File: config.mk
export PLATFORM = ihp-sg13g2
export DESIGN_NAME = mic_frame_reader
export DESIGN_NICKNAME = d
export VERILOG_FILES = /design/src/rtl/mic_frame_reader.sv
export SDC_FILE = /design/constraint.sdc
export NUM_CORES = 1
export LEC_CHECK = 0
export BUFFER_PORTS_ARGS = -buffer_cell sg13g2_buf_4
export CORE_MARGIN = 25
export CORE_UTILIZATION = 56
export DETAILED_ROUTE_END_ITERATION = 8
export PLACE_DENSITY = 0.92
export SLEW_MARGIN = 20
export SYNTH_ARGS = -nofsm -noshare
export SYNTH_HDL_FRONTEND = slang
export SYNTH_SLANG_ARGS = --single-unit
File: constraint.sdc
create_clock -name clk_clk -period 1.75 [get_ports clk_clk]
set_input_delay 0.0875 -clock clk_clk [delete_from_list [all_inputs] [get_ports clk_clk]]
set_output_delay 0.0875 -clock clk_clk [all_outputs]
set_load 0.005 [all_outputs]
File: src/rtl/mic_frame_reader.sv
// Mailbox consumer for microphone frames: polls the flag word, streams packed
// 16-bit PCM samples out on Avalon-ST, then clears the flag to release the producer.
module mic_frame_reader #(
  parameter int MIC_N     = 2,
  parameter int ADDR_W    = 10,
  parameter int ADDR_LAST = 1023,
  localparam int CH_W     = (MIC_N > 2) ? $clog2(MIC_N) : 1
) (
  input  logic              clk_clk,
  input  logic              reset_reset_n,
  input  logic              irq_in,
  output logic [ADDR_W-1:0] ram_address,
  output logic              ram_chipselect,
  output logic              ram_write,
  output logic [31:0]       ram_writedata,
  output logic [3:0]        ram_byteenable,
  input  logic [31:0]       ram_readdata,
  output logic [15:0]       av_st_out_data,
  output logic              av_st_out_valid,
  input  logic              av_st_out_ready,
  output logic              av_st_out_startofpacket,
  output logic              av_st_out_endofpacket,
  output logic [CH_W-1:0]   av_st_out_channel,
  output logic [15:0]       frame_count,
  output logic              busy
);

  localparam int W = (MIC_N + 1) / 2;
  localparam logic [ADDR_W-1:0] FLAG_ADDR = ADDR_W'(ADDR_LAST);

  typedef enum logic [3:0] {
    IDLE, POLL_REQ, POLL_CHK, RD_REQ, RD_CAP, EMIT_LO, EMIT_HI, RELEASE, DONE
  } state_t;

  state_t            state_reg, state_next;
  logic [ADDR_W-1:0] idx_reg, idx_next;
  logic [ADDR_W-1:0] addr_reg, addr_next;
  logic [31:0]       hold_reg, hold_next;
  logic [31:0]       wdata_reg, wdata_next;
  logic [15:0]       fc_reg, fc_next;

  logic lo_last, hi_last, hi_eop;

  // Frame-boundary decodes on the current word index
  assign lo_last = (32'(idx_reg) * 32'd2 + 32'd1) == 32'(MIC_N);
  assign hi_eop  = (32'(idx_reg) * 32'd2 + 32'd2) == 32'(MIC_N);
  assign hi_last = 32'(idx_reg) == 32'(W - 1);

  always_ff @(posedge clk_clk or negedge reset_reset_n) begin
    if (!reset_reset_n) begin
      state_reg <= IDLE;
      idx_reg   <= '0;
      addr_reg  <= '0;
      hold_reg  <= '0;
      wdata_reg <= '0;
      fc_reg    <= '0;
    end else begin
      state_reg <= state_next;
      idx_reg   <= idx_next;
      addr_reg  <= addr_next;
      hold_reg  <= hold_next;
      wdata_reg <= wdata_next;
      fc_reg    <= fc_next;
    end
  end

  always_comb begin
    state_next              = state_reg;
    idx_next                = idx_reg;
    addr_next               = addr_reg;
    hold_next               = hold_reg;
    wdata_next              = wdata_reg;
    fc_next                 = fc_reg;
    ram_chipselect          = 1'b0;
    ram_write               = 1'b0;
    av_st_out_valid         = 1'b0;
    av_st_out_data          = '0;
    av_st_out_channel       = '0;
    av_st_out_startofpacket = 1'b0;
    av_st_out_endofpacket   = 1'b0;

    case (state_reg)
      IDLE: begin
        if (irq_in) begin
          addr_next  = FLAG_ADDR;
          state_next = POLL_REQ;
        end
      end
      POLL_REQ: begin
        ram_chipselect = 1'b1;
        state_next     = POLL_CHK;
      end
      POLL_CHK: begin
        // A zero flag means the interrupt did not announce a frame
        if (ram_readdata == 32'd0) begin
          state_next = IDLE;
        end else begin
          idx_next   = '0;
          addr_next  = '0;
          state_next = RD_REQ;
        end
      end
      RD_REQ: begin
        ram_chipselect = 1'b1;
        state_next     = RD_CAP;
      end
      RD_CAP: begin
        hold_next  = ram_readdata;
        state_next = EMIT_LO;
      end
      EMIT_LO: begin
        av_st_out_valid         = 1'b1;
        av_st_out_data          = hold_reg[15:0];
        av_st_out_channel       = CH_W'({idx_reg, 1'b0});
        av_st_out_startofpacket = (idx_reg == '0);
        av_st_out_endofpacket   = lo_last;
        if (av_st_out_ready) begin
          if (lo_last) begin
            addr_next  = FLAG_ADDR;
            wdata_next = '0;
            state_next = RELEASE;
          end else begin
            state_next = EMIT_HI;
          end
        end
      end
      EMIT_HI: begin
        av_st_out_valid       = 1'b1;
        av_st_out_data        = hold_reg[31:16];
        av_st_out_channel     = CH_W'({idx_reg, 1'b1});
        av_st_out_endofpacket = hi_eop;
        if (av_st_out_ready) begin
          if (hi_last) begin
            addr_next  = FLAG_ADDR;
            wdata_next = '0;
            state_next = RELEASE;
          end else begin
            idx_next   = idx_reg + ADDR_W'(1);
            addr_next  = idx_reg + ADDR_W'(1);
            state_next = RD_REQ;
          end
        end
      end
      RELEASE: begin
        ram_chipselect = 1'b1;
        ram_write      = 1'b1;
        state_next     = DONE;
      end
      DONE: begin
        fc_next    = fc_reg + 16'd1;
        state_next = IDLE;
      end
      default: state_next = IDLE;
    endcase
  end

  assign ram_address    = addr_reg;
  assign ram_writedata  = wdata_reg;
  assign ram_byteenable = 4'b1111;
  assign frame_count    = fc_reg;
  assign busy           = (state_reg != IDLE);

endmodule

File: ihp-sg13g2_excerpts/config.mk
# Some lines of ihp-sg13g2/config.mk
# The design's config.mk overrides what is set with ?=.
export DONT_USE_CELLS += \
sg13g2_lgcp_1 \
sg13g2_sighold \
sg13g2_slgcp_1 \
sg13g2_dfrbp_2
export MIN_ROUTING_LAYER    ?= Metal2
export MAX_ROUTING_LAYER    ?= Metal5
File: ihp-sg13g2_excerpts/tech.lef
# Some lines of ihp-sg13g2/lef/sg13g2_tech.lef
LAYER Metal1
  TYPE ROUTING ;
  DIRECTION HORIZONTAL ;
  PITCH 0.42 ;
  WIDTH 0.16 ;
END Metal1
LAYER Metal2
  TYPE ROUTING ;
  DIRECTION VERTICAL ;
  PITCH 0.48 ;
  WIDTH 0.20 ;
END Metal2
LAYER Metal3
  TYPE ROUTING ;
  DIRECTION HORIZONTAL ;
  PITCH 0.42 ;
  WIDTH 0.20 ;
END Metal3
LAYER Metal4
  TYPE ROUTING ;
  DIRECTION VERTICAL ;
  PITCH 0.48 ;
  WIDTH 0.20 ;
END Metal4
LAYER Metal5
  TYPE ROUTING ;
  DIRECTION HORIZONTAL ;
  PITCH 0.42 ;
  WIDTH 0.20 ;
END Metal5
# Some lines of ihp-sg13g2/lef/sg13g2_stdcell.lef
SITE CoreSite
  CLASS CORE ;
  SIZE 0.48 BY 3.78 ;
END CoreSite
File: ihp-sg13g2_excerpts/setRC.tcl
# Some lines of ihp-sg13g2/setRC.tcl
# Resistance in kohm and capacitance in pF, per um of wire. Final timing uses extracted values instead.
set_layer_rc -layer Metal2 -resistance 2.53519E-03 -capacitance 1.69121E-04
set_layer_rc -layer Metal3 -resistance 1.54329E-03 -capacitance 1.82832E-04
set_layer_rc -layer Metal4 -resistance 6.31424E-04 -capacitance 1.66454E-04
set_layer_rc -layer Metal5 -resistance 6.84051E-04 -capacitance 8.57431E-05
set_wire_rc -signal -resistance 2.07259E-03 -capacitance 1.73072E-04
set_wire_rc -clock -resistance 2.48603E-03 -capacitance 1.44812E-04
File: ihp-sg13g2_excerpts/cells.lib
/* Parts of the Liberty data used for synthesis and timing (excerpt, values as in the source).
   Cells: for some kinds of gate, the type with the most total area after synthesis of the first
   run. It also covers part of the worst setup path after layout of the first run. Delay tables are
   given for some arcs of that path. Where several tables fit an arc's edges, the slowest sets its
   delay; tables that set no delay on this path are left out. Further tables are examples, with
   their first few index points only. Everything else is left out. */
/* ihp-sg13g2/lib/sg13g2_stdcell_typ_1p20V_25C.lib */
library (sg13g2_stdcell_typ_1p20V_25C) {
  delay_model : table_lookup;
  capacitive_load_unit (1,pf);
  leakage_power_unit : "1pW";
  time_unit : "1ns";
  voltage_unit : "1V";
  input_threshold_pct_fall : 50;
  input_threshold_pct_rise : 50;
  nom_temperature : 25;
  nom_voltage : 1.2;
  output_threshold_pct_fall : 50;
  output_threshold_pct_rise : 50;
  slew_lower_threshold_pct_fall : 20;
  slew_lower_threshold_pct_rise : 20;
  slew_upper_threshold_pct_fall : 80;
  slew_upper_threshold_pct_rise : 80;
  operating_conditions (sg13g2_stdcell_typ_1p20V_25C) {
    process : 1;
    temperature : 25;
    voltage : 1.2;
  }
  lu_table_template (TIMING_DELAY_7x7ds1) {
    variable_1 : input_net_transition;
    variable_2 : total_output_net_capacitance;
  }
  power_lut_template (passive_POWER_7x1ds1) {
    variable_1 : input_transition_time;
  }
  cell (sg13g2_a22oi_1) {
    area : 10.8486;
    cell_leakage_power : 138.865;
    pin (Y) {
      direction : "output";
      function : "!((A1*A2)+(B1*B2))";
      timing () {
        related_pin : "A2";
        timing_sense : negative_unate;
        timing_type : combinational;
        when : "(A1 * B1)";
        cell_fall (TIMING_DELAY_7x7ds1) {
          index_1 ("0.0186, 0.0966, 0.174, 0.3294, 0.6408, 1.263, 2.5074");
          index_2 ("0.001, 0.0234, 0.039, 0.0648, 0.108, 0.18, 0.3");
          values ( \
            "0.0483823, 0.143352, 0.207556, 0.313234, 0.489833, 0.783476, 1.27286", \
            "0.0785711, 0.180684, 0.24529, 0.35105, 0.527692, 0.821877, 1.31111", \
            "0.0991092, 0.213344, 0.280313, 0.387183, 0.563914, 0.857796, 1.34772", \
            "0.128457, 0.267354, 0.341973, 0.455268, 0.635353, 0.929886, 1.41931", \
            "0.169431, 0.35269, 0.443231, 0.572798, 0.768603, 1.07312, 1.56514", \
            "0.22376, 0.479604, 0.596449, 0.759849, 0.99071, 1.33081, 1.84813", \
            "0.296955, 0.653392, 0.818748, 1.03711, 1.3335, 1.7479, 2.33821" \
          );
        }
      }
    }
    pin (A1) {
      direction : "input";
      capacitance : 0.00310361;
    }
    pin (A2) {
      direction : "input";
      capacitance : 0.00309569;
    }
    pin (B1) {
      direction : "input";
      capacitance : 0.00303787;
    }
    pin (B2) {
      direction : "input";
      capacitance : 0.00301539;
    }
  }
  cell (sg13g2_buf_1) {
    area : 7.2576;
    cell_leakage_power : 110.317;
    pin (X) {
      direction : "output";
      function : "A";
    }
    pin (A) {
      direction : "input";
      capacitance : 0.00226339;
    }
  }
  cell (sg13g2_dfrbpq_1) {
    area : 48.9888;
    cell_leakage_power : 510.516;
    pin (Q) {
      direction : "output";
      function : "IQ";
      timing () {
        related_pin : "CLK";
        timing_sense : non_unate;
        timing_type : rising_edge;
        cell_fall (TIMING_DELAY_7x7ds1) {
          index_1 ("0.0186, 0.0966, 0.174, 0.3294, 0.6408, 1.263, 2.5074");
          index_2 ("0.001, 0.0234, 0.039, 0.0648, 0.108, 0.18, 0.3");
          values ( \
            "0.154285, 0.209118, 0.243731, 0.300859, 0.396453, 0.555453, 0.820278", \
            "0.191894, 0.246853, 0.281603, 0.338701, 0.434144, 0.593605, 0.857955", \
            "0.217177, 0.272107, 0.306819, 0.363899, 0.459339, 0.618299, 0.883161", \
            "0.253708, 0.308658, 0.343414, 0.400468, 0.495945, 0.654813, 0.919667", \
            "0.304544, 0.359502, 0.394272, 0.451322, 0.546755, 0.705678, 0.97054", \
            "0.373717, 0.428682, 0.463415, 0.520528, 0.615938, 0.774976, 1.03977", \
            "0.460282, 0.51517, 0.549932, 0.607023, 0.702482, 0.861511, 1.12629" \
          );
        }
      }
    }
    pin (CLK) {
      direction : "input";
      capacitance : 0.00276968;
      internal_power () {
        rise_power (passive_POWER_7x1ds1) {
          index_1 ("0.0186, 0.0966");
          values ( \
            "0.0110468, 0.0106605" \
          );
        }
      }
    }
    pin (D) {
      direction : "input";
      capacitance : 0.00141962;
    }
    pin (RESET_B) {
      direction : "input";
      capacitance : 0.00508666;
    }
    ff (IQ,IQN) {
      clear : "RESET_B'";
      clocked_on : "CLK";
      next_state : "D";
    }
  }
  cell (sg13g2_mux2_1) {
    area : 18.144;
    cell_leakage_power : 246.339;
    pin (X) {
      direction : "output";
      function : "(!S*A0)+(S*A1)";
    }
    pin (A0) {
      direction : "input";
      capacitance : 0.00278055;
    }
    pin (A1) {
      direction : "input";
      capacitance : 0.00288461;
    }
    pin (S) {
      direction : "input";
      capacitance : 0.00505031;
    }
  }
}
# The excerpt's cells in the synthesized netlist of the first run
[synth_cell_usage]
columns = ["cell_type", "n", "area_um2"]
rows = [
  ["dfrbpq_1", 72, 3527.2],
  ["mux2_1", 33, 598.8],
  ["a22oi_1", 32, 347.2],
  ["buf_1", 46, 333.8],
  ["types not in the excerpt (28)", 192, 1796.3],
  ["total", 375, 6603.2],
]

# Cell delays on the worst setup path of the routed design of the first run
# With extracted wires. A load is pins plus wire; the timer also models wire resistance, so a delay can differ from the table's value at that load.
[layout_launch]
kind = "reg2out"
launch_clock_arrival_ns = 0.3297
[layout_path_arcs]
columns = ["cell_type", "pins", "edges", "input_wire_delay_ns", "input_slew_ns", "fanout", "output_load_pF", "arc_delay_ns"]
rows = [
  ["dfrbpq_1", "CLK -> Q", "rise -> fall", 0.0000, 0.0334, 5, 0.0197, 0.2070],
  ["buf_1", "A -> X", "fall -> fall", 0.0002, 0.0681, 5, 0.0246, 0.1320],
  ["inv_1", "A -> Y", "fall -> rise", 0.0002, 0.0825, 2, 0.0124, 0.0786],
  ["nand3_1", "B -> Y", "rise -> fall", 0.0002, 0.0676, 2, 0.0090, 0.1196],
  ["inv_2", "A -> Y", "fall -> rise", 0.0001, 0.1024, 6, 0.0304, 0.0949],
  ["buf_2", "A -> X", "rise -> rise", 0.0002, 0.0826, 6, 0.0372, 0.1424],
  ["buf_2", "A -> X", "rise -> rise", 0.0004, 0.0854, 7, 0.0388, 0.1464],
  ["a22oi_1", "A2 -> Y", "rise -> fall", 0.0006, 0.0886, 1, 0.0063, 0.0993],
  ["inv_1", "A -> Y", "fall -> rise", 0.0001, 0.0695, 1, 0.0094, 0.0630],
  ["buf_4", "A -> X", "rise -> rise", 0.0001, 0.0536, 1, 0.0126, 0.0990],
]
[layout_capture]
t_arrival_ns = 1.5144
required_ns = 1.6625
slack_ns = 0.1481

==> results.md, run 1 <==
* CP peak stage delay at 0.21 ns
* Grt ovf at 0
* CP Cell Sequence: buf_1, inv_1, nand3_1, inv_2, buf_2, buf_2, a22oi_1, inv_1, buf_4
* Worst EP arrival at 1.51 ns
* Detailed Routing Iterations Pass 1 at 5
* Post-Syn Area per Cell at 17.61 um2
* Post-Route Skew at 0.004585 ns
* F_max at 624.3 MHz
* Row count at 28
* Crit Path Category: flip-flop to primary output
* Largest net degree at the start of global routing at 17
* Starting DRC count in detailed routing at 283
* Proportion of layout cells with a drive suffix above 1 at 21.75%
* Slew HR at 85.13%
* Via-per-instance ratio at 6.039
* Post-Syn Instances at 375
* Final #Nets at 568
* Overall global routing resource usage at 9.079%
* FILL cells at 402
* Distinct cell type count after synthesis at 32
* Max cap viols at 0
* Max FFs per register at 32
* CP Capture Type: primary output
* Initial antenna violation count at 0
* Die area at 25,150 um2
* RSZ-0062 raised after global routing: no
* I/O pin count at 121
* Leakage at 247.7 nW
* CP max-delay cell: dfrbpq_1
* TAP cells at 0
* Violated checks: fanout limit
* P_sw at 1.513 mW
* CTS Root Buffer Type: buf_4
* Initial Utilization at 57.78%
* Worst min path class: input pin to flip-flop
* Final Cycle Share at 91.54%
* Buf/Inv on CP at 7
* GPL Wtd Cong at 0.5694
* Vias in the first global route at 3,306
* Setup violators final at 0
* Reg clk slew, reported paths at 0.03 ns
* First-pass GRT wire length at 25,470 um
* Switch share at 24.36%
* Status: complete, but fails checks
* Clk buf depth at 2
* CP Data Required Time at 1.66 ns
* DP Area at 7887 um2
* Wire per inst at 31.19 um
* Fin Setup TNS at 0 ns
* Final instance area at 8911 um2
* # diodes at 0
* Die W at 158.6 um
* Worst path top cell family by delay: buffers and inverters
* DR vias at 3,249
* Num CTS Buffers at 17
* Clk Latency, worst-skew pair at 0.33 ns
* Clock power frac at 18.5%
* TritonCTS clock tree: built
* Slew @ Worst Pin at 0.3729 ns
* FF+latch count, synth at 72
* Die extent in y at 158.6 um
* Final Hold Violating Endpoints at 0
* Mapped Area at 6604 um2
* Max-fanout violation count at 1
* Pwr Density at 697.1 nW/um2
* Internal power at 4.698 mW
* IO Port Bufs at 84
* Min Tclk post-route at 1.602 ns
* H-tree depth at 4
* Crit Path Max Fanout at 7
* Residual DRC at 0
* Synth-to-layout area growth at 34.92%
* CORE AREA at 11,430 um2
* Comb pwr share at 27.4%
* Critical path launch point type: flip-flop
* Max-slew violation count at 0
* Register area share after synthesis at 53.42%
* Yosys warnings at 1
* Power, Total at 6.212 mW
* Sequential power share at 54.1%
* Antenna-violating nets left at 0
* DP Wirelength at 11,720 um
* Total Wirelength at 16,780 um
* IR drop worst, VDD at 9585 uV
* Clock sinks at 72
==> worst paths after layout <==
path,cells past startpoint,to,start,slack (ns)
worst min-delay path,4,state_reg[0]$_DFFE_PN0P_,av_st_out_ready,0.04
max in group asynchronous,5,frame_count[11]$_DFFE_PN0P_,reset_reset_n,0.84
min in group asynchronous,2,hold_reg[26]$_DFFE_PN0P_,reset_reset_n,0.33
worst max-delay path,9,av_st_out_data[3],state_reg[0]$_DFFE_PN0P_,0.15
worst max register to register,8,ram_address[2]$_DFFE_PN0P_,state_reg[0]$_DFFE_PN0P_,0.24
worst min register to register,1,frame_count[15]$_DFFE_PN0P_,frame_count[15]$_DFFE_PN0P_,0.29
==> synthesized netlist by cell type <==
cell | instances | area, um2
a21oi_1 | 11 | 99.79
a21oi_2 | 1 | 14.52
a22oi_1 | 32 | 347.2
and2_1 | 2 | 18.14
and3_1 | 5 | 63.50
and3_2 | 1 | 12.70
and4_1 | 3 | 43.55
and4_2 | 1 | 16.33
buf_1 | 46 | 333.8
buf_2 | 3 | 27.22
buf_4 | 1 | 14.52
buf_8 | 3 | 70.76
dfrbpq_1 | 72 | 3527
inv_1 | 41 | 223.2
inv_2 | 1 | 7.258
mux2_1 | 33 | 598.8
nand2_1 | 19 | 137.9
nand2b_1 | 8 | 72.58
nand3_1 | 13 | 117.9
nand4_1 | 5 | 54.43
nor2_1 | 15 | 108.9
nor2_2 | 1 | 10.89
nor2b_1 | 2 | 18.14
nor3_1 | 7 | 63.50
nor3_2 | 1 | 16.33
nor4_1 | 10 | 108.9
o21ai_1 | 11 | 99.79
or3_1 | 1 | 12.70
tiehi | 1 | 7.258
tielo | 1 | 7.258
xnor2_1 | 15 | 217.7
xor2_1 | 9 | 130.6
==> cell families (layout without fill, tap and decap cells) <==
group           count (synthesis)  count (layout)  synth area share, %
xor+xnor                       24              24                5.276
buf+inv                        95             224                10.25
other cells                     2              36               0.2198
compound gates                 55              55                8.500
mux                            33              33                9.068
simple gates                   94              94                13.27
flops                          72              72                53.42
==> through the flow <==
stage / setup WS [ns] / hold WS (ns) / util [%] / instances
final: 0.1481 / 0.04378 / 77.95 / 538
after detailed placement: 0.3166 / 0.2808 / 69.00 / 475
after CTS: 0.09498 / 0.03639 / 77.52 / 533
after global routing: 0.03697 / 0.05135 / 77.95 / 538
after floorplan: 0.5542 / 0.1845 / - / 409
after global placement: 0.4215 / 0.2721 / 69.00 / 475
==> layer usage <==
layer / wire length [um] / GRT usage (%) / vias to the layer above
Metal3: 6859 / 12.97 / 162
Metal4: 1060 / 0.2633 / 0
Metal5: 0 / 0 / -
Metal2: 8858 / 24.42 / 1501
Metal1: - / - / 1586
==> what timing repair did <==
| action | in CTS | in global routing |
|---|---|---|
| setup buffers | 0 | 5 |
| resized for setup | 0 | 5 |
| setup endpoints to repair | 0 | 11 |
| hold buffers | 33 | 0 |
| hold endpoints to repair | 36 | 0 |
==> worst register-to-register path: stages (launching register included) <==
cell and delay (ns):
dfrbpq_1 0.22, buf_1 0.15, inv_1 0.08, nand3_1 0.07, buf_1 0.15, nor2_1 0.10, nor3_1 0.27, buf_1 0.23
a22oi_1 0.10
==> placed cells by master (no fill, tap or decap), types with 11 or more instances in the layout <==
cell type | Yosys | routed
a21oi_1 | 11 | 11
inv_1 | 41 | 49
buf_4 | 1 | 85
dlygate4sd3_1 | 0 | 33
dfrbpq_1 | 72 | 72
o21ai_1 | 11 | 11
nor2_1 | 15 | 15
a22oi_1 | 32 | 32
buf_8 | 3 | 16
buf_1 | 46 | 32
nand2_1 | 19 | 18
mux2_1 | 33 | 33
xnor2_1 | 15 | 15
nand3_1 | 13 | 13
tielo | 1 | 32
==> power groups by stage <==
stage | registers (mW) | logic (mW) | clock network (mW)
final | 3.36 | 1.70 | 1.15
after global routing | 3.41 | 1.87 | 1.24
after CTS | 3.34 | 1.63 | 1.15
after global placement | 3.34 | 1.51 | 0
after floorplan | 3.27 | 0.981 | 0
after detailed placement | 3.36 | 1.57 | 0
==> layout make-up <==
type	count	area, um2	area share (%)
Clock inverter	8	43.55	0.4887
Tie cell	36	261.3	2.932
Multi-Input combinational cell	206	2393	26.86
Sequential cell	72	3527	39.58
Clock buffer	17	391.9	4.398
Timing Repair Buffer	157	2063	23.15
Inverter	42	230.4	2.586
No activity file was read; power rests on OpenSTA's default activity.
==> run 2, diff against run 1 <==
--- a/config.mk
+++ b/config.mk
@@ -5,10 +5,12 @@
 export SDC_FILE = /design/constraint.sdc
 export NUM_CORES = 1
 export LEC_CHECK = 0
-export BUFFER_PORTS_ARGS = -buffer_cell sg13g2_buf_4
+export CELL_PAD_IN_SITES_DETAIL_PLACEMENT = 0
+export CELL_PAD_IN_SITES_GLOBAL_PLACEMENT = 2
 export CORE_MARGIN = 25
-export CORE_UTILIZATION = 56
+export CORE_UTILIZATION = 43
 export DETAILED_ROUTE_END_ITERATION = 8
+export DONT_BUFFER_PORTS = 1
 export PLACE_DENSITY = 0.92
 export SLEW_MARGIN = 20
 export SYNTH_ARGS = -nofsm -noshare
==> run 2 against run 1 <==
Net effect:
- the run still ends with fanout limit unresolved
- first-iteration DRC count down 43%
- critical path type unchanged
- critical endpoint unchanged
- highest routed layer unchanged
- register-to-register slack improved by 0.06 ns
- sequential power hardly changed
==> results.md, run 2 (same netlist as run 1, synthesis figures left out) <==
* Metal2 GRT Util at 15.91%
* Max cap viols at 0
* Clk buf depth at 2
* CORE AREA at 14,920 um2
* H-tree depth at 4
* Largest net degree at the start of global routing at 73
* Internal power at 4.370 mW
* RSZ-0062 raised after global routing: no
* Comb pwr share at 21.2%
* Crit Path Max Fanout at 8
* Dpl ws at 0.3069 ns
* Metal3 usage at 10.16%
* Commonest non-fill, non-tap cells in the layout: 72 x dfrbpq_1, 49 x inv_1, 34 x dlygate4sd3_1
* DP Wirelength at 10,500 um
* Max-slew violation count at 0
* CTS Root Buffer Type: buf_4
* Max-fanout violation count at 3
* Metal4 Usage GRT at 0.1015%
* Routed wire length on Metal4 at 205 um
* Clk Latency, worst-skew pair at 0.32 ns
* Final Hold Violating Endpoints at 0
* Row count at 32
* DR vias at 2,685
* Slew @ Worst Pin at 0.7516 ns
* Fin worst setup slack at 0.1790 ns
* Violated checks: fanout limit
* F_max at 636.6 MHz
* Final Cycle Share at 89.77%
* Post-Route Skew at 0.003681 ns
* Wire per inst at 33.38 um
* IR drop worst, VDD at 8802 uV
* Initial Utilization at 44.26%
* Metal3 wire length at 6413 um
* Clock power frac at 20.3%
* Sequential power share at 58.6%
* Die W at 173.9 um
* First-pass GRT wire length at 21,610 um
* Leakage at 505.9 nW
* Final #Nets at 467
* Fin Setup TNS at 0 ns
* Pwr Density at 757.6 nW/um2
* DP Area at 6557 um2
* Clock sinks at 72
* Residual DRC at 0
* Hold slack at 0.01463 ns
* Slew HR at 70.02%
* Grt ovf at 0
* CP Data Required Time at 1.66 ns
* TAP cells at 0
* Worst EP arrival at 1.48 ns
* Via-per-instance ratio at 6.144
* Worst min path class: input pin to flip-flop
* Starting DRC count in detailed routing at 160
* IO Port Bufs at 0
* Die extent in y at 173.9 um
* Status: complete, but fails checks
* Reg clk slew, reported paths at 0.03 ns
* I/O pin count at 121
* Num CTS Buffers at 17
* # diodes at 0
* Initial antenna violation count at 0
* Overall global routing resource usage at 6.386%
* Detailed Routing Iterations Pass 1 at 4
* Grt peak-use layer: Metal2
* GPL Wtd Cong at 0.5254
* Max FFs per register at 32
* TritonCTS clock tree: built
* Antenna-violating nets left at 0
* Proportion of layout cells with a drive suffix above 1 at 6.178%
* Final instance area at 7599 um2
* DRT Metal2 WL at 7965 um
* Synth-to-layout area growth at 15.05%
* Critical path launch point type: flip-flop
* Die area at 30,250 um2
* Crit Path Category: flip-flop to primary output
* CP Capture Type: primary output
* Min Tclk post-route at 1.571 ns
* Commonest non-fill, non-tap cell in the layout: dfrbpq_1
* Vias in the first global route at 2,908
* Setup violators final at 0
* P_sw at 1.386 mW
* Total Wirelength at 14,590 um
* Switch share at 24.08%
==> run 2: changes by cell type in the layout (fill, tap and decap cells not counted), sizes merged <==
cell and delta:
buf -102, dlygate4sd3 +1
==> run 2: layout make-up <==
cell class	count	area [um2]
clock buffer	17	391.9
timing repair buffer	56	758.4
multi-input combinational	206	2386
sequential	72	3527
inverter	42	230.4
fill	828	7323
clock inverter	8	43.55
tie	36	261.3
==> run 2: power by group through the flow <==
stage | Clock, mW | Combinational [mW] | Sequential, mW
floorplan | 0 | 0.981 | 3.27
global route | 1.25 | 1.37 | 3.44
finish | 1.17 | 1.22 | 3.37
detailed placement | 0 | 1.13 | 3.39
global placement | 0 | 1.10 | 3.39
CTS | 1.19 | 1.17 | 3.38
==> run 2: worst paths after layout <==
check / cells past startpoint / to / slack, ns / from
worst max-delay path: 7 / av_st_out_data[3] / 0.18 / state_reg[2]$_DFFE_PN0P_
worst min-delay path: 4 / ram_address[0]$_DFFE_PN0P_ / 0.01 / irq_in
worst max register to register: 7 / ram_address[4]$_DFFE_PN0P_ / 0.30 / state_reg[2]$_DFFE_PN0P_
worst min register to register: 1 / frame_count[15]$_DFFE_PN0P_ / 0.30 / frame_count[15]$_DFFE_PN0P_
max in group asynchronous: 2 / hold_reg[25]$_DFFE_PN0P_ / 0.67 / reset_reset_n
min in group asynchronous: 1 / frame_count[0]$_DFFE_PN0P_ / 0.92 / reset_reset_n
==> run 2: repair_timing <==
action	4_1_cts	5_1_grt
hold buffers	33	2
setup buffers	0	0
hold endpoints to repair	106	48
gates resized for setup	0	3
setup endpoints to repair	0	15
==> run 2: metrics by stage <==
stage / utilization [%] / power, mW / instances
after floorplan: - / 4.248 / 409
final: 50.92 / 5.757 / 437
after detailed placement: 43.94 / 4.523 / 377
after CTS: 50.47 / 5.745 / 435
after global placement: 43.94 / 4.491 / 377
after global routing: 50.92 / 6.060 / 437
==> run 2: critical path, cell delays in order (launching register included) <==
cell and delay [ns]:
dfrbpq_1 0.23, nor2b_1 0.17, nand3_1 0.17, inv_2 0.09, buf_2 0.15, buf_2 0.16
a22oi_1 0.12, inv_1 0.08
==> run 2: layer usage <==
layer | share of wire, % | vias up
Metal5 | 0 | -
Metal4 | 1.4 | 0
Metal3 | 44 | 28
Metal2 | 55 | 1279
Metal1 | - | 1378
